--- src/rtl/ifetch_buffer.sv ---
// Instruction-fetch buffer: accepts PCs, issues in-order memory reads, pairs
// returned words with their PCs and hands (pc, instr) to decode. A flush
// discards everything in flight; responses still owed for flushed requests
// are counted in drop_cnt and swallowed when they come back.
module ifetch_buffer #(
  parameter int XLEN  = 32,
  parameter int DEPTH = 2
) (
  input  logic            clock,
  input  logic            reset,
  input  logic            in_valid,
  input  logic [XLEN-1:0] in_pc,
  output logic            in_ready,
  input  logic            flush,
  output logic            mem_req_valid,
  output logic [XLEN-1:0] mem_req_addr,
  input  logic            mem_req_ready,
  input  logic            mem_resp_valid,
  input  logic [XLEN-1:0] mem_resp_data,
  output logic            out_valid,
  output logic [XLEN-1:0] out_pc,
  output logic [XLEN-1:0] out_instr,
  input  logic            out_ready
);

  localparam int IW = $clog2(DEPTH);
  localparam int PW = IW + 1;
  localparam logic [PW:0] DEPTH_W = (PW+1)'(DEPTH);

  // Pointers carry one extra wrap bit so full and empty are distinguishable.
  logic [PW-1:0]   alloc, fill, head, drop_cnt;
  logic [XLEN-1:0] slot_pc    [DEPTH];
  logic [XLEN-1:0] slot_instr [DEPTH];
  logic [DEPTH-1:0] slot_filled;

  logic [IW-1:0] alloc_idx, fill_idx, head_idx;
  logic [PW:0]   occupancy;
  logic [PW:0]   flush_drop_sum;
  logic [PW:0]   flush_drop;
  logic          credit, accept, pop, resp_drop, resp_fill;

  assign alloc_idx = alloc[IW-1:0];
  assign fill_idx  = fill[IW-1:0];
  assign head_idx  = head[IW-1:0];

  // Occupancy counts slots from head to alloc plus responses still owed for
  // flushed requests. It is taken before this cycle's pop, so space freed by
  // a pop becomes available to the PC stage on the following cycle.
  assign occupancy = {1'b0, PW'(alloc - head)} + {1'b0, drop_cnt};
  assign credit    = occupancy < DEPTH_W;

  assign mem_req_valid = in_valid & credit & ~flush & ~reset;
  assign mem_req_addr  = in_pc;
  assign in_ready      = credit & mem_req_ready & ~flush & ~reset;
  assign accept        = in_valid & in_ready;

  // Filled bits are cleared on pop, so a set bit at head always belongs to a
  // live entry and never to a stale one from a previous lap.
  assign out_valid = slot_filled[head_idx] & ((head != fill) | slot_filled[head_idx]) & ~reset;
  assign out_pc    = slot_pc[head_idx];
  assign out_instr = slot_instr[head_idx];
  assign pop       = out_valid & out_ready & ~flush;

  // A response with nothing outstanding (fill == alloc, drop_cnt == 0) is ignored.
  assign resp_drop = mem_resp_valid & (drop_cnt != '0);
  assign resp_fill = mem_resp_valid & (drop_cnt == '0) & (fill != alloc);

  // On flush every outstanding request becomes owed; a response arriving in
  // the same cycle pays one back immediately.
  assign flush_drop_sum = {1'b0, drop_cnt} + {1'b0, PW'(alloc - fill)};
  assign flush_drop     = (mem_resp_valid && (flush_drop_sum != '0)) ? flush_drop_sum - 1'b1
                                                                   : flush_drop_sum;

  // Pointer, drop counter and filled-bit control.
  always_ff @(posedge clock) begin
    if (reset) begin
      alloc       <= '0;
      fill        <= '0;
      head        <= '0;
      drop_cnt    <= '0;
      slot_filled <= '0;
    end else if (flush) begin
      fill        <= alloc;
      head        <= alloc;
      drop_cnt    <= flush_drop[PW-1:0];
      slot_filled <= '0;
    end else begin
      if (accept) begin
        alloc                  <= alloc + 1'b1;
        slot_filled[alloc_idx] <= 1'b0;
      end
      if (resp_drop) drop_cnt <= drop_cnt - 1'b1;
      if (resp_fill) begin
        fill                  <= fill + 1'b1;
        slot_filled[fill_idx] <= 1'b1;
      end
      if (pop) begin
        head                  <= head + 1'b1;
        slot_filled[head_idx] <= 1'b0;
      end
    end
  end

  // Slot payload storage; validity is tracked solely by slot_filled.
  always_ff @(posedge clock) begin
    if (accept) slot_pc[alloc_idx] <= in_pc;
    if (resp_fill && !flush && !reset) slot_instr[fill_idx] <= mem_resp_data;
  end

endmodule

--- config.mk ---
export PLATFORM = asap7
export DESIGN_NAME = ifetch_buffer
export DESIGN_NICKNAME = d
export VERILOG_FILES = /design/src/rtl/ifetch_buffer.sv
export SDC_FILE = /design/constraint.sdc
export NUM_CORES = 1
export LEC_CHECK = 0
export ABC_AREA = 1
export BUFFER_PORTS_ARGS = -buffer_cell BUFx2_ASAP7_75t_R
export CORE_MARGIN = 1
export CORE_UTILIZATION = 55
export CORNER = BC
export CTS_CLUSTER_DIAMETER = 25
export DETAILED_ROUTE_END_ITERATION = 16
export GPL_ROUTABILITY_DRIVEN = 0
export HOLD_SLACK_MARGIN = 8.0
export PLACE_DENSITY = 0.81
export SYNTH_ARGS = -nofsm -noshare
export SYNTH_HDL_FRONTEND = slang
export SYNTH_SLANG_ARGS = --single-unit
export TNS_END_PERCENT = 30
--- constraint.sdc ---
# times in ps, capacitances in fF
create_clock -name clock -period 270 [get_ports clock]
set_input_delay 27 -clock clock [delete_from_list [all_inputs] [get_ports clock]]
set_output_delay 27 -clock clock [all_outputs]
set_load 2 [all_outputs]
==> impl_metrics.tcl, run 1 <==
set metrics [dict create \
    status "finished clean" \
    dp_hpwl_um 1270 \
    drc_errors 0 \
    dieWidth_um 15.6 \
    drt_iter0_markers 180 \
    maxCapViolations 0 \
    worstHoldEndpoint "slot_filled[0]" \
    crit_chain "BUFx3 -> NOR2x1 -> AO21x1 -> BUFx2" \
    final_area_um2 132 \
    yosysWarnings 1 \
    grt_max_degree 48 \
    first_global_vias 7771 \
    dr_total_vias 7787 \
    hp-class "in -> reg" \
    clk_latency_ps 61 \
    wirelength_um 1970 \
    p_seq_share_pct 41.6 \
    arrival_ps 231 \
    p_switching_uw 716 \
    cp_slowest_cell "DFFHQNx3" \
    num_rows 50 \
    die_area_um2 243 \
    fin_crit_ps 258 \
    postPlaceCellArea_um2 113 \
    coreArea_um2 183 \
    r2r_end "slot_pc[1][25]" \
    ant_nets 0 \
    m2_length_um 685 \
    final_layout_size_suffix_gt1_share_pct 38.3 \
    cts-root-buf "BUFx4" \
    period_share_pct 95.7 \
    grt_overflow 0 \
    syn-cell-area_um2 102 \
    cts_setup_buffers 0 \
    hold-path-cell-count 5 \
    avgRoutedWirePerCell_um 1.51 \
    diodes 0 \
    path_max_fanout 28 \
    hold_viol 0 \
    max_stage_delay_ps 80 \
    required_ps 243 \
    yosysSeqAreaShare_pct 39.9 \
    finalSetupViolations 0 \
    rsz0062_at_grt "false" \
    power-per-cell-area_nw_per_um2 19200 \
    intPower_uw 1810 \
    grt_usage_pct 10.1 \
    slew_headroom_pct 67.6 \
    endpoint_kind "primary output" \
    synth_seq_cells 139 \
    start_util_pct 55.5 \
    grt_pass1_wl_um 3290 \
    swShare_pct 28.3 \
    htreeDepth 4 \
    nets 1265 \
    synthDistinctLibCells 27 \
    via_per_inst 5.96 \
    vdd_drop_max_mv 6.00 \
    pwr-share-comb_pct 28.7 \
    min_from "mem_req_ready" \
    syn_inst 866 \
    clock-sinks 139 \
    syn-num-nets 937 \
    io_pins 170 \
    die_h_um 15.6 \
    area_growth_pct 29.9 \
    slew_viol_final 0 \
    n_fill_cell 846 \
    clk_path_buf_depth 2 \
    path_class "reg -> out" \
    cts_buffers 17 \
    tightest_slew_ps 104 \
    fmax_ghz 3.87 \
    ff2ff_path_depth 11 \
    port_buffers 169 \
    startpoint_type "flip-flop" \
    clockPowerShare_pct 29.7 \
    r2r_slack_ps 26 \
    r2r_start "alloc[0]" \
    setup_tns_ps 0 \
    m3_length_um 1010 \
    wl_m4_um 143 \
    dr.pass1.iters 4 \
    cts_tree "built" \
    path_clk_slew_ps 11 \
    fin_worst_skew_ps 4.07 \
    leakagePower_uw 0.0809 \
    avgSynthCellArea_um2 0.117 \
]
[repair_timing]
item | 4_1_cts | 5_1_grt
gates resized for setup | 0 | 0
endpoints found under the hold margin | 139 | 2
hold buffers | 199 | 1
[cell type report]
cell class,count,area (µm²),share of cell area [%]
sequential,139,40.6,30.7
tap,100,2.92,2.21
timing repair buffer,388,29.1,22.1
multi-input combinational,467,46.5,35.3
clock inverter,5,0.394,0.298
inverter,181,7.99,6.05
clock buffer,26,4.43,3.36
[power by group through the flow]
| stage | Sequential (µW) | Combinational (µW) | Clock [µW] |
|---|---|---|---|
| floorplan | 1070 | 488 | 0 |
| global placement | 1070 | 655 | 0 |
| detailed placement | 1080 | 660 | 0 |
| CTS | 1050 | 725 | 762 |
| global route | 1060 | 761 | 785 |
| finish | 1050 | 726 | 752 |
[routing by layer]
layer  global-route usage, %  vias up
M7                         0        -
M6                         0        0
M5                      4.65        2
M4                      2.51      139
M3                      21.8      397
M2                      20.3     3987
M1                         -     3262
[Yosys cell counts]
library cell / number / area [µm²]
INVx1: 179 / 7.83
DFFHQNx1: 139 / 40.5
AO21x1: 135 / 11.8
NOR2x1: 107 / 9.36
OAI21x1: 100 / 11.7
NAND2x1: 71 / 6.21
BUFx2: 59 / 4.30
BUFx3: 11 / 0.962
NAND2x2: 11 / 1.60
AOI21x1: 9 / 1.05
XOR2x2: 7 / 1.12
AND2x2: 6 / 0.525
BUFx6f: 6 / 0.875
OA21x2: 6 / 0.612
XNOR2x2: 3 / 0.481
BUFx4f: 2 / 0.233
NAND3x2: 2 / 0.583
NOR2x2: 2 / 0.292
OR5x1: 2 / 0.233
XOR2x1: 2 / 0.350
AND3x1: 1 / 0.0875
AND3x4: 1 / 0.204
BUFx12f: 1 / 0.262
INVx3: 1 / 0.0729
INVx4: 1 / 0.0875
NAND3x1: 1 / 0.160
OA211x2: 1 / 0.117
[logic make-up after synthesis]
family	count (synthesis)	share of synthesized area (%)
simple gates	204	19.0
xor+xnor	12	1.92
flops	139	39.9
compound gates	251	24.8
buf+inv	260	14.4
[worst max-delay path: cells and delay by family (launching register included)]
family / cells / cell delay, ps
compound gates: 1 / 17
buf+inv: 2 / 55
flops: 1 / 80
simple gates: 1 / 12
[through the flow]
stage / instances / util [%] / total power, µW / setup slack (ps) / hold WS, ps
2_1_floorplan: 866 / - / 1560 / 50.4 / 30.9
3_3_place_gp: 1075 / 61.5 / 1730 / 28.6 / 43.5
3_5_place_dp: 1075 / 61.5 / 1740 / 25.7 / 43.5
4_1_cts: 1305 / 72.1 / 2540 / 10.4 / 8.05
5_1_grt: 1306 / 72.1 / 2600 / 1.43 / 9.43
6_report: 1306 / 72.1 / 2530 / 11.6 / 11.0
[layout by cell type, fill, tap and decap left out, types with 3 or more instances in the layout]
master / count
NAND2x2: 12
AND2x2: 6
AO21x1: 135
NOR2x1: 107
INVx3: 5
DFFHQNx1: 138
OA21x2: 6
BUFx6f: 10
AOI21x1: 9
INVx1: 179
XOR2x2: 7
XNOR2x2: 3
BUFx10: 16
BUFx3: 9
OAI21x1: 100
BUFx2: 374
NAND2x1: 70
[flip-flops by register name, indices dropped and copies added (netlist names), named ones only]
| register | cells |
|---|---|
| drop_cnt | 2 |
| head | 2 |
| slot_pc | 64 |
| slot_filled | 2 |
| alloc | 2 |
| fill | 2 |
| slot_instr | 64 |
[how the worst max path moves through the flow]
stage	start	end	slack [ps]
after floorplan	alloc[1]	alloc[0]	50
after global placement	alloc[0]	alloc[0]	29
after detailed placement	alloc[0]	alloc[0]	26
after CTS	flip-flop	out_pc[8]	10
after global routing	flip-flop	out_pc[22]	1
final	flip-flop	out_pc[8]	12
(Power assumes the default switching activity.)
==> run 2: changes to the inputs <==
PLACE_DENSITY = 0.86   (was 0.81)
==> run 2 against run 1 <==
Compared with the run above:
- non-clock buffer count rose by 7
- cell count is 0.61% higher
- via count grew 0.89%
- count of clock-buffer cells in the layout fell by 1
- total power grew 7.2%
- critical path depth is the same
- worst setup slack better by 0.82 ps
- sequential power is essentially flat
- utilization increased by 1.1 points
- die area is the same
- hold slack got worse by 0.96 ps
- register-to-register slack got worse by 5 ps
- critical path type unchanged
- largest cell class unchanged
==> impl_metrics.tcl, run 2 (synthesis results as in run 1) <==
set metrics [dict create \
    rsz0062_at_grt "false" \
    postPlaceCellArea_um2 113 \
    final_common_cell "BUFx2" \
    first_global_vias 7822 \
    path_max_fanout 41 \
    maxCapViolations 0 \
    drc_errors 0 \
    avgRoutedWirePerCell_um 1.56 \
    nets 1272 \
    dr.pass1.iters 3 \
    r2r_slack_ps 21 \
    grt_pass1_wl_um 3400 \
    fin_crit_ps 258 \
    wirelength_um 2050 \
    dr_total_vias 7856 \
    cts-root-buf "BUFx4" \
    dp_hpwl_um 1310 \
    m2_length_um 715 \
    port_buffers 169 \
    cts_resized 0 \
    layout_common_cells "BUFx2 (374), INVx1 (179), DFFHQNx1 (138)" \
    grt_max_degree 42 \
    min_from "in_valid" \
    htreeDepth 4 \
    ff2ff_path_depth 7 \
    cts_setup_buffers 0 \
    io_pins 170 \
    die_area_um2 243 \
    slew_viol_final 0 \
    worst_slack_ps 12.4 \
    path_class "reg -> out" \
    path_clk_slew_ps 13 \
    fin_worst_skew_ps 3.70 \
    required_ps 243 \
    leakagePower_uw 0.0836 \
    pwr-share-comb_pct 26.9 \
    fmax_ghz 3.88 \
    period_share_pct 95.4 \
    largest_registers "slot_instr (64), slot_pc (64)" \
    finalSetupViolations 0 \
    hp-class "in -> reg" \
    ctsHoldBuffers 204 \
    hold-path-cell-count 5 \
    num_rows 50 \
    swShare_pct 28.0 \
    die_h_um 15.6 \
    via_per_inst 5.98 \
    diodes 0 \
    ant_nets 0 \
    status "finished clean" \
    hold_viol 0 \
    dieWidth_um 15.6 \
    clock-sinks 139 \
    endpoint_kind "primary output" \
    p_switching_uw 760 \
    cts_buffers 17 \
    final_layout_size_suffix_gt1_share_pct 38.7 \
    area_growth_pct 31.9 \
    m3_length_um 1070 \
    wl_m4_um 146 \
    clockPowerShare_pct 34.4 \
    start_util_pct 55.5 \
    power-per-cell-area_nw_per_um2 20200 \
    final_area_um2 134 \
    coreArea_um2 183 \
    slew_headroom_pct 72.9 \
    startpoint_type "flip-flop" \
    grt_usage_pct 10.5 \
    clk_path_buf_depth 2 \
    drt_iter0_markers 149 \
    p_seq_share_pct 38.8 \
    intPower_uw 1950 \
    arrival_ps 231 \
    cts_tree "built" \
    whs_ps 10.1 \
    clk_latency_ps 61 \
    setup_tns_ps 0 \
    grt_overflow 0 \
    preCtsSetupSlack_ps 26.4 \
    r2r_start "alloc[0]" \
    tightest_slew_ps 86.8 \
    vdd_drop_max_mv 6.89 \
]
## run 2: per-stage QoR
stage | power, µW | util [%] | cells
final | 2710 | 73.3 | 1314
after global placement | 1730 | 61.8 | 1078
after global routing | 2780 | 73.3 | 1314
after detailed placement | 1740 | 61.8 | 1078
after floorplan | 1560 | - | 866
after CTS | 2720 | 73.3 | 1314
## run 2: final cells by class
class,instances,area [µm²]
Clock buffer,25,5.45
Clock inverter,7,0.729
Fill cell,807,48.9
Inverter,181,7.99
Multi-Input combinational cell,467,46.5
Sequential cell,139,40.6
Tap cell,100,2.92
Timing Repair Buffer,395,29.9
## run 2: layer usage
layer	vias to the layer above	share of wire, %	global-route usage (%)
M7	-	0	0
M5	0	5.7	4.34
M4	129	7.1	2.62
M2	4034	35	20.7
M6	0	0	0
M3	417	52	23.4
M1	3276	-	-
## run 2: worst max-delay path, cell delays in order (launching register included)
cell	delay, ps
DFFHQNx3	70
BUFx6f	33
NOR2x1	14
AO21x1	17
BUFx2	16
## run 2: final timing paths
path,end
max reg2reg,slot_instr[1][28]
min,slot_filled[0]
min reg2reg,slot_instr[0][25]
max,out_instr[28]
## run 2: power by group through the flow
stage | clock [µW] | sequential [µW] | combinational [µW]
finish | 932 | 1050 | 729
global route | 962 | 1060 | 763
CTS | 937 | 1050 | 726
detailed placement | 0 | 1080 | 660
global placement | 0 | 1070 | 655
floorplan | 0 | 1070 | 488
==> run 3: changes to the inputs <==
REMOVE_ABC_BUFFERS = 1   (was unset)
==> run 3 against run 2 <==
Compared with the run above:
- sequential share of layout area about the same
- critical endpoint is now out_instr[2]
- critical path type unchanged
- highest routed layer unchanged
- critical path depth is the same
- largest power group unchanged
- fmax fell by 0.23%
- final area grew 0.16%
==> impl_metrics.tcl, run 3 (synthesis results as in run 1) <==
set metrics [dict create \
    coreArea_um2 183 \
    n_fill_cell 796 \
    cp_slowest_cell "DFFHQNx3" \
    maxCapViolations 0 \
    cts_buffers 17 \
    slew_headroom_pct 59.2 \
    dr_total_vias 7947 \
    ant_nets 0 \
    slew_viol_final 0 \
    path_max_fanout 64 \
    drc_errors 0 \
    startpoint_type "flip-flop" \
    hold_viol 0 \
    start_util_pct 55.5 \
    grt_pass1_wl_um 3560 \
    rsz0062_at_grt "false" \
    clock-sinks 139 \
    vdd_drop_max_mv 8.44 \
    endpoint_kind "primary output" \
    stdcell_count 1314 \
    path_clk_slew_ps 14 \
    layout_common_cells "BUFx2 (373), INVx1 (179), DFFHQNx1 (138)" \
    crit_chain "BUFx24 -> NOR2x1 -> AO21x1 -> BUFx2" \
    area_growth_pct 32.1 \
    wirelength_um 2140 \
    drt_iter0_markers 199 \
    port_buffers 169 \
    p_seq_share_pct 39.2 \
    setup_tns_ps 0 \
    clockPowerShare_pct 33.5 \
    cts_resized 0 \
    status "finished clean" \
    via_per_inst 6.05 \
    dp_hpwl_um 1300 \
    intPower_uw 1900 \
    final_common_cell "BUFx2" \
    die_area_um2 243 \
    cts_tree "built" \
    first_global_vias 8130 \
    avgRoutedWirePerCell_um 1.63 \
    arrival_ps 231 \
    htreeDepth 4 \
    grt_overflow 0 \
    p_switching_uw 788 \
    fin_worst_skew_ps 4.77 \
    cts-root-buf "BUFx4" \
    largest_registers "slot_instr (64), slot_pc (64)" \
    die_h_um 15.6 \
    clk_latency_ps 62 \
    io_pins 170 \
    fin_crit_ps 258 \
    dr.pass1.iters 4 \
    hp-class "in -> reg" \
    required_ps 243 \
    grt_usage_pct 11.0 \
    pwr-share-comb_pct 27.4 \
    m3_length_um 1170 \
    m2_length_um 701 \
    leakagePower_uw 0.0836 \
    nets 1272 \
    clk_path_buf_depth 2 \
    diodes 0 \
    swShare_pct 29.3 \
    period_share_pct 95.6 \
    dp_cells 1075 \
    path_class "reg -> out" \
    num_rows 50 \
    tightest_slew_ps 131 \
    power-per-cell-area_nw_per_um2 20000 \
    wl_m4_um 147 \
    finalSetupViolations 0 \
    final_layout_size_suffix_gt1_share_pct 38.7 \
    dieWidth_um 15.6 \
    max_stage_delay_ps 52 \
    fmax_ghz 3.87 \
    grt_max_degree 65 \
]
==> run 3: per-layer routing <==
layer | GRT usage (%) | vias up | part of all wire [%]
M5 | 4.64 | 0 | 5.8
M7 | 0 | - | 0
M4 | 2.75 | 137 | 6.9
M2 | 20.6 | 4101 | 33
M6 | 0 | 0 | 0
M1 | - | 3277 | -
M3 | 25.3 | 432 | 54
==> run 3: timing repair <==
action,in CTS,in global routing
setup buffers,0,3
endpoints found under the setup margin,0,4
hold endpoints to repair,138,0
hold buffers,204,0
==> run 3: final cells by class <==
type	instances	area (µm²)	area share [%]
Sequential cell	139	40.6	30.2
Clock buffer	21	4.80	3.57
Multi-Input combinational cell	467	46.5	34.7
Timing Repair Buffer	395	29.9	22.3
Clock inverter	11	1.55	1.15
Inverter	181	7.99	5.95
Tap cell	100	2.92	2.17
==> run 3: worst max-delay path, delay by kind of cell (launching register included) <==
kind,cells,cell delay (ps)
simple gates,1,17
compound gates,1,19
flops,1,52
buf+inv,2,40
==> run 3: through the flow <==
step / cell area (µm²) / power (µW) / utilization (%) / setup WS (ps) / hold WS (ps)
final: 134 / 2690 / 73.4 / 11.8 / 10.6
after global routing: 134 / 2750 / 73.4 / 13.5 / 9.36
after detailed placement: 113 / 1740 / 61.6 / 25.0 / 43.6
after floorplan: 95.0 / 1550 / - / -153 / 21.7
after CTS: 134 / 2680 / 73.2 / 23.1 / 9.77
after global placement: 113 / 1730 / 61.6 / 29.6 / 43.6
==> run 3: power groups by stage <==
stage / sequential (µW) / clock, µW / combinational, µW
6_report: 1050 / 900 / 736
5_1_grt: 1060 / 928 / 768
4_1_cts: 1050 / 904 / 728
3_5_place_dp: 1080 / 0 / 661
3_3_place_gp: 1070 / 0 / 655
2_1_floorplan: 1080 / 0 / 470
==> run 3: path summary, 6_finish.rpt <==
check,start,end,slack (ps),depth (start not counted)
setup reg to reg,alloc[0],slot_instr[1][27],23,7
hold / removal,out_ready,flip-flop,11,5
hold reg to reg,slot_instr[1][11],slot_instr[1][11],45,2
setup / recovery,flip-flop,out_instr[2],12,4
